==> config.mk <==
export PLATFORM = ihp-sg13g2
export DESIGN_NAME = decode_scoreboard
export DESIGN_NICKNAME = d
export VERILOG_FILES = /design/src/rtl/decode_scoreboard_pkg.sv /design/src/rtl/decode_scoreboard_sb_counter.sv /design/src/rtl/decode_scoreboard.sv
export SDC_FILE = /design/constraint.sdc
export NUM_CORES = 1
export LEC_CHECK = 0
export BUFFER_PORTS_ARGS = -buffer_cell sg13g2_buf_2
export CORE_ASPECT_RATIO = 0.9
export CORE_MARGIN = 20
export CORE_UTILIZATION = 45
export DETAILED_ROUTE_END_ITERATION = 6
export PLACE_DENSITY = 0.62
export SLEW_MARGIN = 20
export SYNTH_ARGS = -nofsm -noshare
export SYNTH_HDL_FRONTEND = slang
export SYNTH_SLANG_ARGS = --single-unit
==> constraint.sdc <==
create_clock -name clk -period 2.9 [get_ports clk]
set_input_delay 0.725 -clock clk [delete_from_list [all_inputs] [get_ports clk]]
set_output_delay 0.725 -clock clk [all_outputs]
set_load 0.005 [all_outputs]
==> src/rtl/decode_scoreboard_pkg.sv <==
// Shared definitions for the decode scoreboard: register address macros,
// the default in-flight counter width and the drain FSM encoding.
// Optional feature macro: SCOREBOARD_BYPASS_EN (same-cycle writeback forwarding).
`ifndef DECODE_SCOREBOARD_DEFINES
`define DECODE_SCOREBOARD_DEFINES
`define REG_SIZE 32
`define REG_ADDR [4:0]
`endif

package decode_scoreboard_pkg;
  localparam int SB_CNT_W_DEFAULT = 2;
  localparam int SB_ADDR_W        = 5;

  // Drain FSM encoding; also presented on the top-level debug state output.
  typedef enum logic [1:0] {
    ST_RUN   = 2'd0,
    ST_DRAIN = 2'd1,
    ST_DONE  = 2'd2
  } sb_state_t;
endpackage

==> src/rtl/decode_scoreboard_sb_counter.sv <==
// sb_counter: in-flight write counter for one architectural register.
// Counts up on issue, down on retire, saturates at both ends, and holds
// when both happen in the same cycle.
module sb_counter
  import decode_scoreboard_pkg::*;
#(
  parameter int CNT_W = SB_CNT_W_DEFAULT
) (
  input  logic             clk,
  input  logic             reset,
  input  logic             inc,
  input  logic             dec,
  output logic [CNT_W-1:0] cnt
);
  localparam logic [CNT_W-1:0] CNT_MAX = '1;

  // Up/down count with saturation; simultaneous inc and dec cancel.
  always_ff @(posedge clk or posedge reset) begin
    if (reset) begin
      cnt <= '0;
    end else if (inc && !dec) begin
      if (cnt != CNT_MAX) cnt <= cnt + 1'b1;
    end else if (dec && !inc) begin
      if (cnt != '0) cnt <= cnt - 1'b1;
    end
  end
endmodule

==> src/rtl/decode_scoreboard.sv <==
// decode_scoreboard: tracks outstanding writes per architectural register,
// blocks decode on RAW and counter-overflow hazards, counts stall cycles and
// supports a drain (quiesce) handshake.
// Optional feature macro: SCOREBOARD_BYPASS_EN -- a source whose only pending
// write is retiring in the same cycle is not treated as a hazard.
//
// Handshake: an instruction issues in a cycle where dec_valid && issue_ready
// are both high at the rising clock edge; issue_ready never depends on
// dec_valid, and decode must hold its fields stable until issue.
module decode_scoreboard
  import decode_scoreboard_pkg::*;
#(
  parameter int NREGS = 32,
  parameter int CNT_W = SB_CNT_W_DEFAULT
) (
  input  logic            clk,
  input  logic            reset,
  input  logic            dec_valid,
  input  logic `REG_ADDR  dec_src1,
  input  logic `REG_ADDR  dec_src2,
  input  logic            dec_use1,
  input  logic            dec_use2,
  input  logic `REG_ADDR  dec_dst,
  input  logic            dec_wr,
  output logic            issue_ready,
  input  logic            regwrite,
  input  logic `REG_ADDR  wreg,
  input  logic            drain_req,
  output logic            drain_done,
  output logic [15:0]     stall_cycles,
  output logic [1:0]      dbg_state
);
  localparam logic [CNT_W-1:0] CNT_MAX = '1;
  localparam logic [CNT_W-1:0] CNT_ONE = CNT_W'(1);

  sb_state_t        state_q, state_d;
  logic [CNT_W-1:0] cnt_q [`REG_SIZE];
  logic             inc_vec [`REG_SIZE];
  logic             dec_vec [`REG_SIZE];
  logic             issue_fire;
  logic             all_zero;
  logic             raw_hazard, ovf_hazard;
  logic             fwd1, fwd2;
  logic [CNT_W-1:0] c1, c2, cd;

  // One counter per tracked register; unused address slots read as zero.
  for (genvar r = 0; r < `REG_SIZE; r++) begin : g_cnt
    if (r < NREGS) begin : g_live
      sb_counter #(.CNT_W(CNT_W)) u_cnt (
        .clk  (clk),
        .reset(reset),
        .inc  (inc_vec[r]),
        .dec  (dec_vec[r]),
        .cnt  (cnt_q[r])
      );
    end else begin : g_tie
      assign cnt_q[r] = '0;
    end
  end

  // Per-register increment/decrement strobes and the all-idle flag.
  always_comb begin
    all_zero = 1'b1;
    for (int i = 0; i < `REG_SIZE; i++) begin
      inc_vec[i] = issue_fire && dec_wr && (dec_dst == SB_ADDR_W'(i));
      dec_vec[i] = regwrite && (wreg == SB_ADDR_W'(i));
      if (cnt_q[i] != '0) all_zero = 1'b0;
    end
  end

  // Hazard detection and issue permission, combinational from current state.
  always_comb begin
    c1 = cnt_q[dec_src1];
    c2 = cnt_q[dec_src2];
    cd = cnt_q[dec_dst];
`ifdef SCOREBOARD_BYPASS_EN
    fwd1 = regwrite && (wreg == dec_src1) && (c1 == CNT_ONE);
    fwd2 = regwrite && (wreg == dec_src2) && (c2 == CNT_ONE);
`else
    fwd1 = 1'b0;
    fwd2 = 1'b0;
`endif
    raw_hazard = (dec_use1 && (c1 != '0) && !fwd1) ||
                 (dec_use2 && (c2 != '0) && !fwd2);
    ovf_hazard = dec_wr && (cd == CNT_MAX);
    // A drain request blocks issue in the same cycle it moves RUN to DRAIN.
    issue_ready = !raw_hazard && !ovf_hazard && (state_q == ST_RUN) && !drain_req;
    issue_fire  = dec_valid && issue_ready;
  end

  // Drain FSM state register.
  always_ff @(posedge clk or posedge reset) begin
    if (reset) state_q <= ST_RUN;
    else       state_q <= state_d;
  end

  // Drain FSM next-state and outputs.
  always_comb begin
    state_d    = state_q;
    drain_done = 1'b0;
    case (state_q)
      ST_RUN:   if (drain_req) state_d = ST_DRAIN;
      ST_DRAIN: if (all_zero)  state_d = ST_DONE;
      ST_DONE: begin
        drain_done = 1'b1;
        state_d    = ST_RUN;
      end
      default:  state_d = ST_RUN;
    endcase
  end

  // Saturating count of cycles where decode holds an instruction but cannot issue.
  always_ff @(posedge clk or posedge reset) begin
    if (reset) begin
      stall_cycles <= '0;
    end else if (dec_valid && !issue_ready && (stall_cycles != 16'hFFFF)) begin
      stall_cycles <= stall_cycles + 16'd1;
    end
  end

  assign dbg_state = state_q;
endmodule

# == Yosys cells after proc, flatten, opt, wreduce, memory -nomap -nowiden ==
# Cells that the tools add are included.
# word_totals
regBits,82
in_bits,28
out_inout_bits,20
elab_cells,751
# classes
addsub,65
n_lt_le_gt_ge,3
eq_ne,132
mux,173
bitwise_logic,3
n_reduce_logical,341
# ops
op,n
2-bit 2-to-1 mux,136
2-bit nonzero test,98
5-bit == test (second input constant),32
1-bit logical AND,138
2-bit inequality test (second input constant),66
3-bit AND reduction,32
5-bit by 4-bit == test with 1-bit output (second input constant),16
1-bit logical NOT,68
2-bit by 1-bit adder with 2-bit output (second input constant),32
2-bit by 1-bit subtractor with 2-bit output (second input constant),32
5-bit by 3-bit == test with 1-bit output (second input constant),8
1-bit 2-to-1 mux,33
2-bit binary-select mux with 5-bit select,3
5-bit by 2-bit == test with 1-bit output (second input constant),4
6-bit >= comparator (second input constant),3
5-bit NOT with 6-bit output,3
16-bit by 1-bit adder with 16-bit output (second input constant),1
16-bit inequality test (second input constant),1
5-bit by 1-bit == test with 1-bit output (second input constant),2
5-bit logical NOT,2
2-bit == test (second input constant),2
2-bit one-hot mux with 2 select lines,1
2-bit by 1-bit == test with 1-bit output (second input constant),1
2-bit logical NOT,1
2 further kinds,2

# == Depth between registers and ports, before layout ==
# Gate-level depths: netlist (run 1).
# depth
depth_word,35
mapped_depth,13
ltp_nobuf,8

# == Cells and area by module ==
# A second synthesis (run 1) with hierarchy kept.
# hier_totals
cells_unflattened,717
hier_area_um2,10846.4
# by_module_without_submodules
mod,n_inst,cells_each,area_per_inst_um2,seq_area_each_um2
sb_counter,32,11,190.5,98.0
decode_scoreboard,1,365,4750.0,881.8

# == Worst setup path after synthesis (run 1) ==
# OpenSTA, ideal clock, no wires.
# synth_timing
kind,input -> output
startpoint,input port dec_src1[0] in the netlist's numbering
endpoint,output port issue_ready
arrival_ns,1.855
setup_slack_ns,0.320
cell_stages,9
path_buffers,3
path_cell_list,buf_4 > inv_4 > mux4_1 > nand2b_1 > and4_1 > or4_1 > buf_2 > nor3_2 > buf_4
# synth_via
elab_chain_len,11
# synth_rtl
element,line_no,rtl
start: declaration,decode_scoreboard.sv:19,"input logic `REG_ADDR dec_src1,"
5-bit NOT with 6-bit output (not written as such),decode_scoreboard.sv:73,c1 = cnt_q[dec_src1];
2-bit binary-select mux with 5-bit select,decode_scoreboard.sv:73,
2-bit 2-to-1 mux (not written as such) (2 in a row),decode_scoreboard.sv:73,
2-bit nonzero test,decode_scoreboard.sv:83,raw_hazard = (dec_use1 && (c1 != '0) && !fwd1) ||
1-bit logical AND,decode_scoreboard.sv:83,
1-bit logical OR,decode_scoreboard.sv:83,
1-bit logical NOT,decode_scoreboard.sv:87,issue_ready = !raw_hazard && !ovf_hazard && (state_q == ST_RUN) && !drain_req;
1-bit logical AND (3 in a row),decode_scoreboard.sv:87,
end: declaration,decode_scoreboard.sv:25,"output logic issue_ready,"
# No other way between the ends. The select of a mux whose other input is x is not followed.

# == Final worst setup path (run 1) ==
# layout_timing
startpoint,input port dec_dst[2] in the netlist's numbering
endpoint,output port issue_ready
# layout_via
elab_chain_len,10
# layout_rtl
element,line_no,rtl
start: declaration,decode_scoreboard.sv:23,"input logic `REG_ADDR dec_dst,"
5-bit NOT with 6-bit output (not written as such),decode_scoreboard.sv:75,cd = cnt_q[dec_dst];
2-bit binary-select mux with 5-bit select,decode_scoreboard.sv:75,
2-bit 2-to-1 mux (not written as such) (2 in a row),decode_scoreboard.sv:75,
2-bit == test,decode_scoreboard.sv:85,ovf_hazard = dec_wr && (cd == CNT_MAX);
1-bit logical AND,decode_scoreboard.sv:85,
1-bit logical NOT,decode_scoreboard.sv:87,
1-bit logical AND (3 in a row),decode_scoreboard.sv:87,
# No other way between the ends. The select of a mux whose other input is x is not followed.

==> reports/qor.yml, run 1 <==
sta:
  whs_ns: 0.293
  final_max_slew_viol_count: 0
  final_hold_viol_count: 0
  setup_ws_ns: 0.127
  max_slew.worst_pin.slew_ns: 0.529
  tns_ns: 0
  setup_viol_count_final: 0
  fin_crit_sh: 0.956
  grt_setup_unrepaired: "false"
  relSlewSlack: 0.789
  finClkSkew_ns: 0.0200
  period_minus_slack_ns: 2.77
  fmax_mhz: 361
  drv_fanout: 1
synth:
  synthTopCellsByArea: "dfrbpq_1 32%, nor2_1 7.6%, a21oi_1 5.3%"
  synth_top_area_cell: "dfrbpq_1"
  synth.top_cell.area_share: 0.324
  yosysWarnings: 1
  synthFlopType: "dfrbpq_1"
  synth_cells: 865
  seq_area_frac_synth: 0.324
  ys_types: 34
  synth_seq_cells: 82
  avgSynthCellArea_um2: 14.3
  netlist_area_um2: 12400
  synth_nets: 893
power:
  powerDensity_nw_per_um2: 249
  power_leakage_nw: 879
  peakVddDrop_mv: 7.03
  total_power_mw: 3.30
critical_path:
  required_ns: 2.17
  start_kind: "primary input"
  arrival_ns: 2.05
  cp-end-kind: "output port"
  worst-setup-path-type: "primary input to output port"
  crit_fanout: 8
place:
  place.gp.congestion: 0.542
  place_inst: 899
  pre_cts_slack_ns: 0.0525
  io_buffers: 47
  hpwl_mm: 24.5
  placed_cell_area_um2: 12400
floorplan:
  dieHeight_um: 197
  placeableCoreArea_um2: 26400
  start_util: 0.469
  fp.dieW_um: 215
  die_area_um2: 42400
  tap_cells: 0
  io_pins: 48
  rows: 40
routing:
  wl_metal2_mm: 14.0
  metal3WireLength_mm: 15.4
  metal4WireLength_mm: 1.62
  antenna_left: 0
  drtIter0Drc: 462
  first_pass_iters: 5
  num_vias: 6699
  wl_per_cell_um: 33.3
  totalWireLength_mm: 31.0
  route.detailed.drc: 0
  post_drt_via_cell_ratio: 7.19
clock_network:
  cts_resized: 0
  htree_levels: 4
  post-cts-setup-buffers: 0
  clk_pin_slew_ns: 0.03
  clock-root-buffer: "buf_8"
  clock_path_buffers: 2
  cts_tree: "done"
  numCtsBuffers: 17
  clkSinkCount: 82
  clk_latency_ns: 0.31
  holdBufCountCts: 0
global_route:
  antenna_found_initial: 0
  grt_use_total: 0.0977
  grt_first_pass_wirelength_mm: 47.4
  grt_max_degree: 17
  grt_overflow: 0
  grt_pass1_vias: 6679
finish:
  n_antenna_cell: 0
  layout.nets: 948
  design_area_um2: 13300
  layout.cells.non_filler: 932
  drive_above_1_share: 0.114
  area_growth_pct: 7.09
  fillers: 1543
  post-route-util: 0.502
min_path:
  hold_class: "flip-flop to flip-flop"
flow_run:
  maxCapViolCount: 0
outcome:
  violations: "max-fanout violations"
  status: "complete, but fails checks"
-- flip-flops by register name (all words and copies together) (netlist names) --
name and count:
dbg_state 2, g_cnt.g_live.u_cnt.cnt 64, stall_cycles 16
-- kinds of logic (layout without fill, tap and decap cells) --
family,after synthesis,in the layout,synth area share
XOR/XNOR,46,46,0.0539
AO/OA/AOI/OAI,135,135,0.106
multiplexers,38,38,0.0814
AND/OR/NAND/NOR,436,436,0.338
buffers and inverters,128,195,0.0965
flip-flops,82,82,0.324
-- path summary, 6_finish.rpt --
path	cells past startpoint	end	slack, ns	from
max	11	issue_ready	0.13	dec_dst[2]
min	1	stall_cycles[5]	0.29	stall_cycles[5]
max reg2reg	10	g_cnt[27].g_live.u_cnt.cnt[1]	0.54	g_cnt[23].g_live.u_cnt.cnt[0]
min reg2reg	1	stall_cycles[5]	0.29	stall_cycles[5]
max in group asynchronous	5	g_cnt[29].g_live.u_cnt.cnt[1]	1.53	reset
min in group asynchronous	2	g_cnt[10].g_live.u_cnt.cnt[1]	0.71	reset
-- critical path, cell delays in order --
cell      delay, ns
buf_2          0.12
buf_8          0.12
buf_1          0.11
inv_1          0.09
nand4_1        0.07
nand4_1        0.16
a221oi_1       0.16
buf_2          0.12
a21oi_1        0.10
nor3_2         0.14
buf_2          0.12
-- where the power goes --
part           total (mW)  switching [mW]  internal (mW)
Combinational       0.352           0.196          0.156
Sequential           1.70          0.0742           1.63
Clock                1.25           0.404          0.841
-- final cells by class --
class | count | area [um^2] | share of cell area
timing repair buffer | 122 | 1010 | 0.0764
clock buffer | 17 | 749 | 0.0565
multi-input combinational | 655 | 7180 | 0.541
clock inverter | 14 | 76.2 | 0.00574
sequential | 82 | 4020 | 0.303
inverter | 42 | 234 | 0.0176
-- placed cells by master, fill, tap and decap left out, types with 11 or more instances in the layout --
master	instances
nand4_1	42
and2_1	21
buf_1	59
xor2_1	12
or2_1	12
nor3_1	66
xnor2_1	34
nor4_2	23
mux4_1	16
nand2b_1	29
a22oi_1	35
o21ai_1	22
a21oi_1	72
dfrbpq_1	82
nor4_1	18
nand3b_1	11
mux2_1	22
buf_2	62
nand2_1	25
nor2_1	130
nand3_1	38
inv_1	55
buf_16	16
-- synth_stat cells (all sizes together), types with 4 or more instances --
master    n
a21oi    72
a221oi    4
a22oi    35
and2     21
and3      4
and4      5
buf      86
dfrbpq   82
inv      42
mux2     22
mux4     16
nand2    25
nand2b   29
nand3    38
nand3b   11
nand4    42
nor2    130
nor2b     7
nor3     68
nor4     41
o21ai    22
or2      12
xnor2    34
xor2     12
-- metal layers --
layer / part of all wire / vias up / global-route usage
Metal2: 0.45 / 3165 / 0.219
Metal5: 0 / - / 0
Metal3: 0.50 / 275 / 0.174
Metal4: 0.052 / 0 / 0.00197
Metal1: - / 3259 / -
Power figures use the tool's default switching activity.
==> run 2, diff against run 1 <==
- clock period: 2.9 -> 3.2 ns (I/O delays scaled with it)
==> run 2 against run 1 <==
  * The flow still finishes with violations (max-fanout violations)
  * Power fell by 9.6%
  * Via count grew 0.70%
  * Clock skew fell by 0.0039 ns
  * Wire length decreased by 0.11%
  * Clock power is 9.6% lower
  * Hold slack lost 0.0010 ns
  * First-iteration DRC count decreased by 5.8%
  * Combinational power shrank 11%
  * Clock-buffer cell count did not move
  * Utilization down 0.21 points
  * Non-clock buffer count is 2 lower
  * Critical endpoint unchanged
==> reports/qor.yml, run 2 (same netlist as run 1, synthesis figures left out) <==
finish:
  layout.nets: 946  # -0.21%
  n_antenna_cell: 0  # unchanged
  drive_above_1_share: 0.0978  # -0.0159
  layout_commonest_cell: "nor2_1"
  largest_register: "g_cnt.g_live.u_cnt.cnt"
  layout_common_cells: "130 x nor2_1, 82 x dfrbpq_1, 72 x a21oi_1, 72 x buf_1, 66 x nor3_1"
  largest_reg_flops: 64  # unchanged
  area_growth_pct: 6.63
floorplan:
  start_util: 0.469  # unchanged
  fp.dieW_um: 215  # unchanged
  tap_cells: 0  # unchanged
  rows: 40  # unchanged
  dieHeight_um: 197  # unchanged
  io_pins: 48  # unchanged
  placeableCoreArea_um2: 26400  # unchanged
  die_area_um2: 42400  # unchanged
clock_network:
  htree_levels: 4  # unchanged
  clock_path_buffers: 2  # unchanged
  cts_tree: "done"
  clk_pin_slew_ns: 0.03  # about the same
  numCtsBuffers: 17  # unchanged
  clock-root-buffer: "buf_8"
  clkSinkCount: 82  # unchanged
  clk_latency_ns: 0.31  # about the same
  cts_resized: 0  # unchanged
  holdBufCountCts: 0  # unchanged
  post-cts-setup-buffers: 0  # unchanged
place:
  io_buffers: 47  # unchanged
  place.gp.congestion: 0.532  # -1.9%
  hpwl_mm: 24.4  # -0.33%
  pre_cts_slack_ns: 0.217  # +0.165 ns
routing:
  totalWireLength_mm: 31.0  # -0.11%
  num_vias: 6746  # +0.70%
  metal4WireLength_mm: 1.88  # +16%
  wl_metal2_mm: 13.8  # -1.6%
  metal3WireLength_mm: 15.3  # -0.64%
  wl_per_cell_um: 33.3  # +0.11%
  first_pass_iters: 5  # unchanged
  antenna_left: 0  # unchanged
  route.detailed.drc: 0  # unchanged
  drtIter0Drc: 435  # -5.8%
  post_drt_via_cell_ratio: 7.25  # +0.92%
critical_path:
  worst-setup-path-type: "primary input to output port"
  critical-path-max-stage-delay_ns: 0.17  # about the same
  cp-end-kind: "output port"
  start_kind: "primary input"
  crit_path_frequent_cell: "buf_2"
  required_ns: 2.40  # +0.23 ns
  crit_fanout: 8  # unchanged
  cp_slowest_cell: "buf_2"
  arrival_ns: 2.18  # +0.13 ns
  worstPathCellList: "buf_2 > buf_2 > buf_1 > nand3b_1 > nand3_1 > and4_1 > a221oi_1 > a21oi_1 > nor3_2 > buf_2"
global_route:
  grt_overflow: 0  # unchanged
  grt_max_degree: 17  # unchanged
  antenna_found_initial: 0  # unchanged
  grt_first_pass_wirelength_mm: 47.3  # about the same
  grt_use_total: 0.0984  # +0.000643
  grt_pass1_vias: 6674  # -0.075%
min_path:
  hold_class: "flip-flop to flip-flop"
sta:
  final_hold_viol_count: 0  # unchanged
  period_minus_slack_ns: 2.98
  setup_ws_ns: 0.221  # +0.0945 ns
  tns_ns: 0  # unchanged
  fmax_mhz: 336
  max_slew.worst_pin.slew_ns: 0.489  # -0.0400 ns
  setup_viol_count_final: 0  # unchanged
  grt_setup_unrepaired: "false"
  final_max_slew_viol_count: 0  # unchanged
  finClkSkew_ns: 0.0162  # -0.00389 ns
  fin_crit_sh: 0.931
  drv_fanout: 1  # unchanged
  relSlewSlack: 0.805  # +0.0159
outcome:
  violations: "max-fanout violations"
  status: "complete, but fails checks"
flow_run:
  maxCapViolCount: 0  # unchanged
power:
  peakVddDrop_mv: 2.82  # -60%
  powerDensity_nw_per_um2: 226  # -9.2%
  power_leakage_nw: 881  # +0.20%
run 2: cell types whose count changed in the layout (fill, tap and decap cells not counted):
cell and change:
buf_1 +13, buf_2 -14, buf_8 -1
run 2: per-layer routing:
layer,up-vias,GRT usage,share of wire
Metal5,-,0,0.0012
Metal4,8,0.00765,0.061
Metal3,320,0.172,0.49
Metal2,3152,0.219,0.44
Metal1,3266,-,-
run 2: worst paths after layout:
| kind | start | to | slack [ns] | cells after the start |
|---|---|---|---|---|
| max | dec_dst[2] | issue_ready | 0.22 | 10 |
| min | stall_cycles[10] | stall_cycles[10] | 0.29 | 1 |
| max reg2reg | g_cnt[7].g_live.u_cnt.cnt[0] | g_cnt[23].g_live.u_cnt.cnt[1] | 0.78 | 11 |
| min reg2reg | stall_cycles[10] | stall_cycles[10] | 0.29 | 1 |
| max in group asynchronous | reset | g_cnt[12].g_live.u_cnt.cnt[0] | 1.77 | 5 |
| min in group asynchronous | reset | stall_cycles[0] | 0.97 | 3 |
run 2: area by class of cell:
class / instances / area, um^2
fillers: 1560 / 13200
multi-input cells: 655 / 7180
flip-flops and latches: 82 / 4020
repair buffers: 120 / 958
clock buffers: 17 / 749
inverters: 42 / 234
clock inverters: 14 / 76.2
run 2: critical path: cells and delay by family:
| kind | cells | cell delay (ns) |
|---|---|---|
| AO/OA/AOI/OAI | 2 | 0.34 |
| buffers and inverters | 4 | 0.56 |
| AND/OR/NAND/NOR | 4 | 0.47 |
run 2: per-stage QoR:
stage	instance area, um^2	instances	total power, mW	hold slack, ns	utilization
floorplan	12400	865	1.76	0.272	-
CTS	13200	930	2.99	0.297	0.500
finish	13200	930	2.98	0.292	0.500
detailed placement	12400	899	1.86	0.289	0.469
global placement	12400	899	1.85	0.275	0.469
global route	13200	930	3.08	0.321	0.500
run 2: report_power, final:
group / switching, mW / internal [mW] / total [mW]
combinational: 0.176 / 0.138 / 0.314
clock: 0.364 / 0.762 / 1.13
sequential: 0.0663 / 1.48 / 1.54
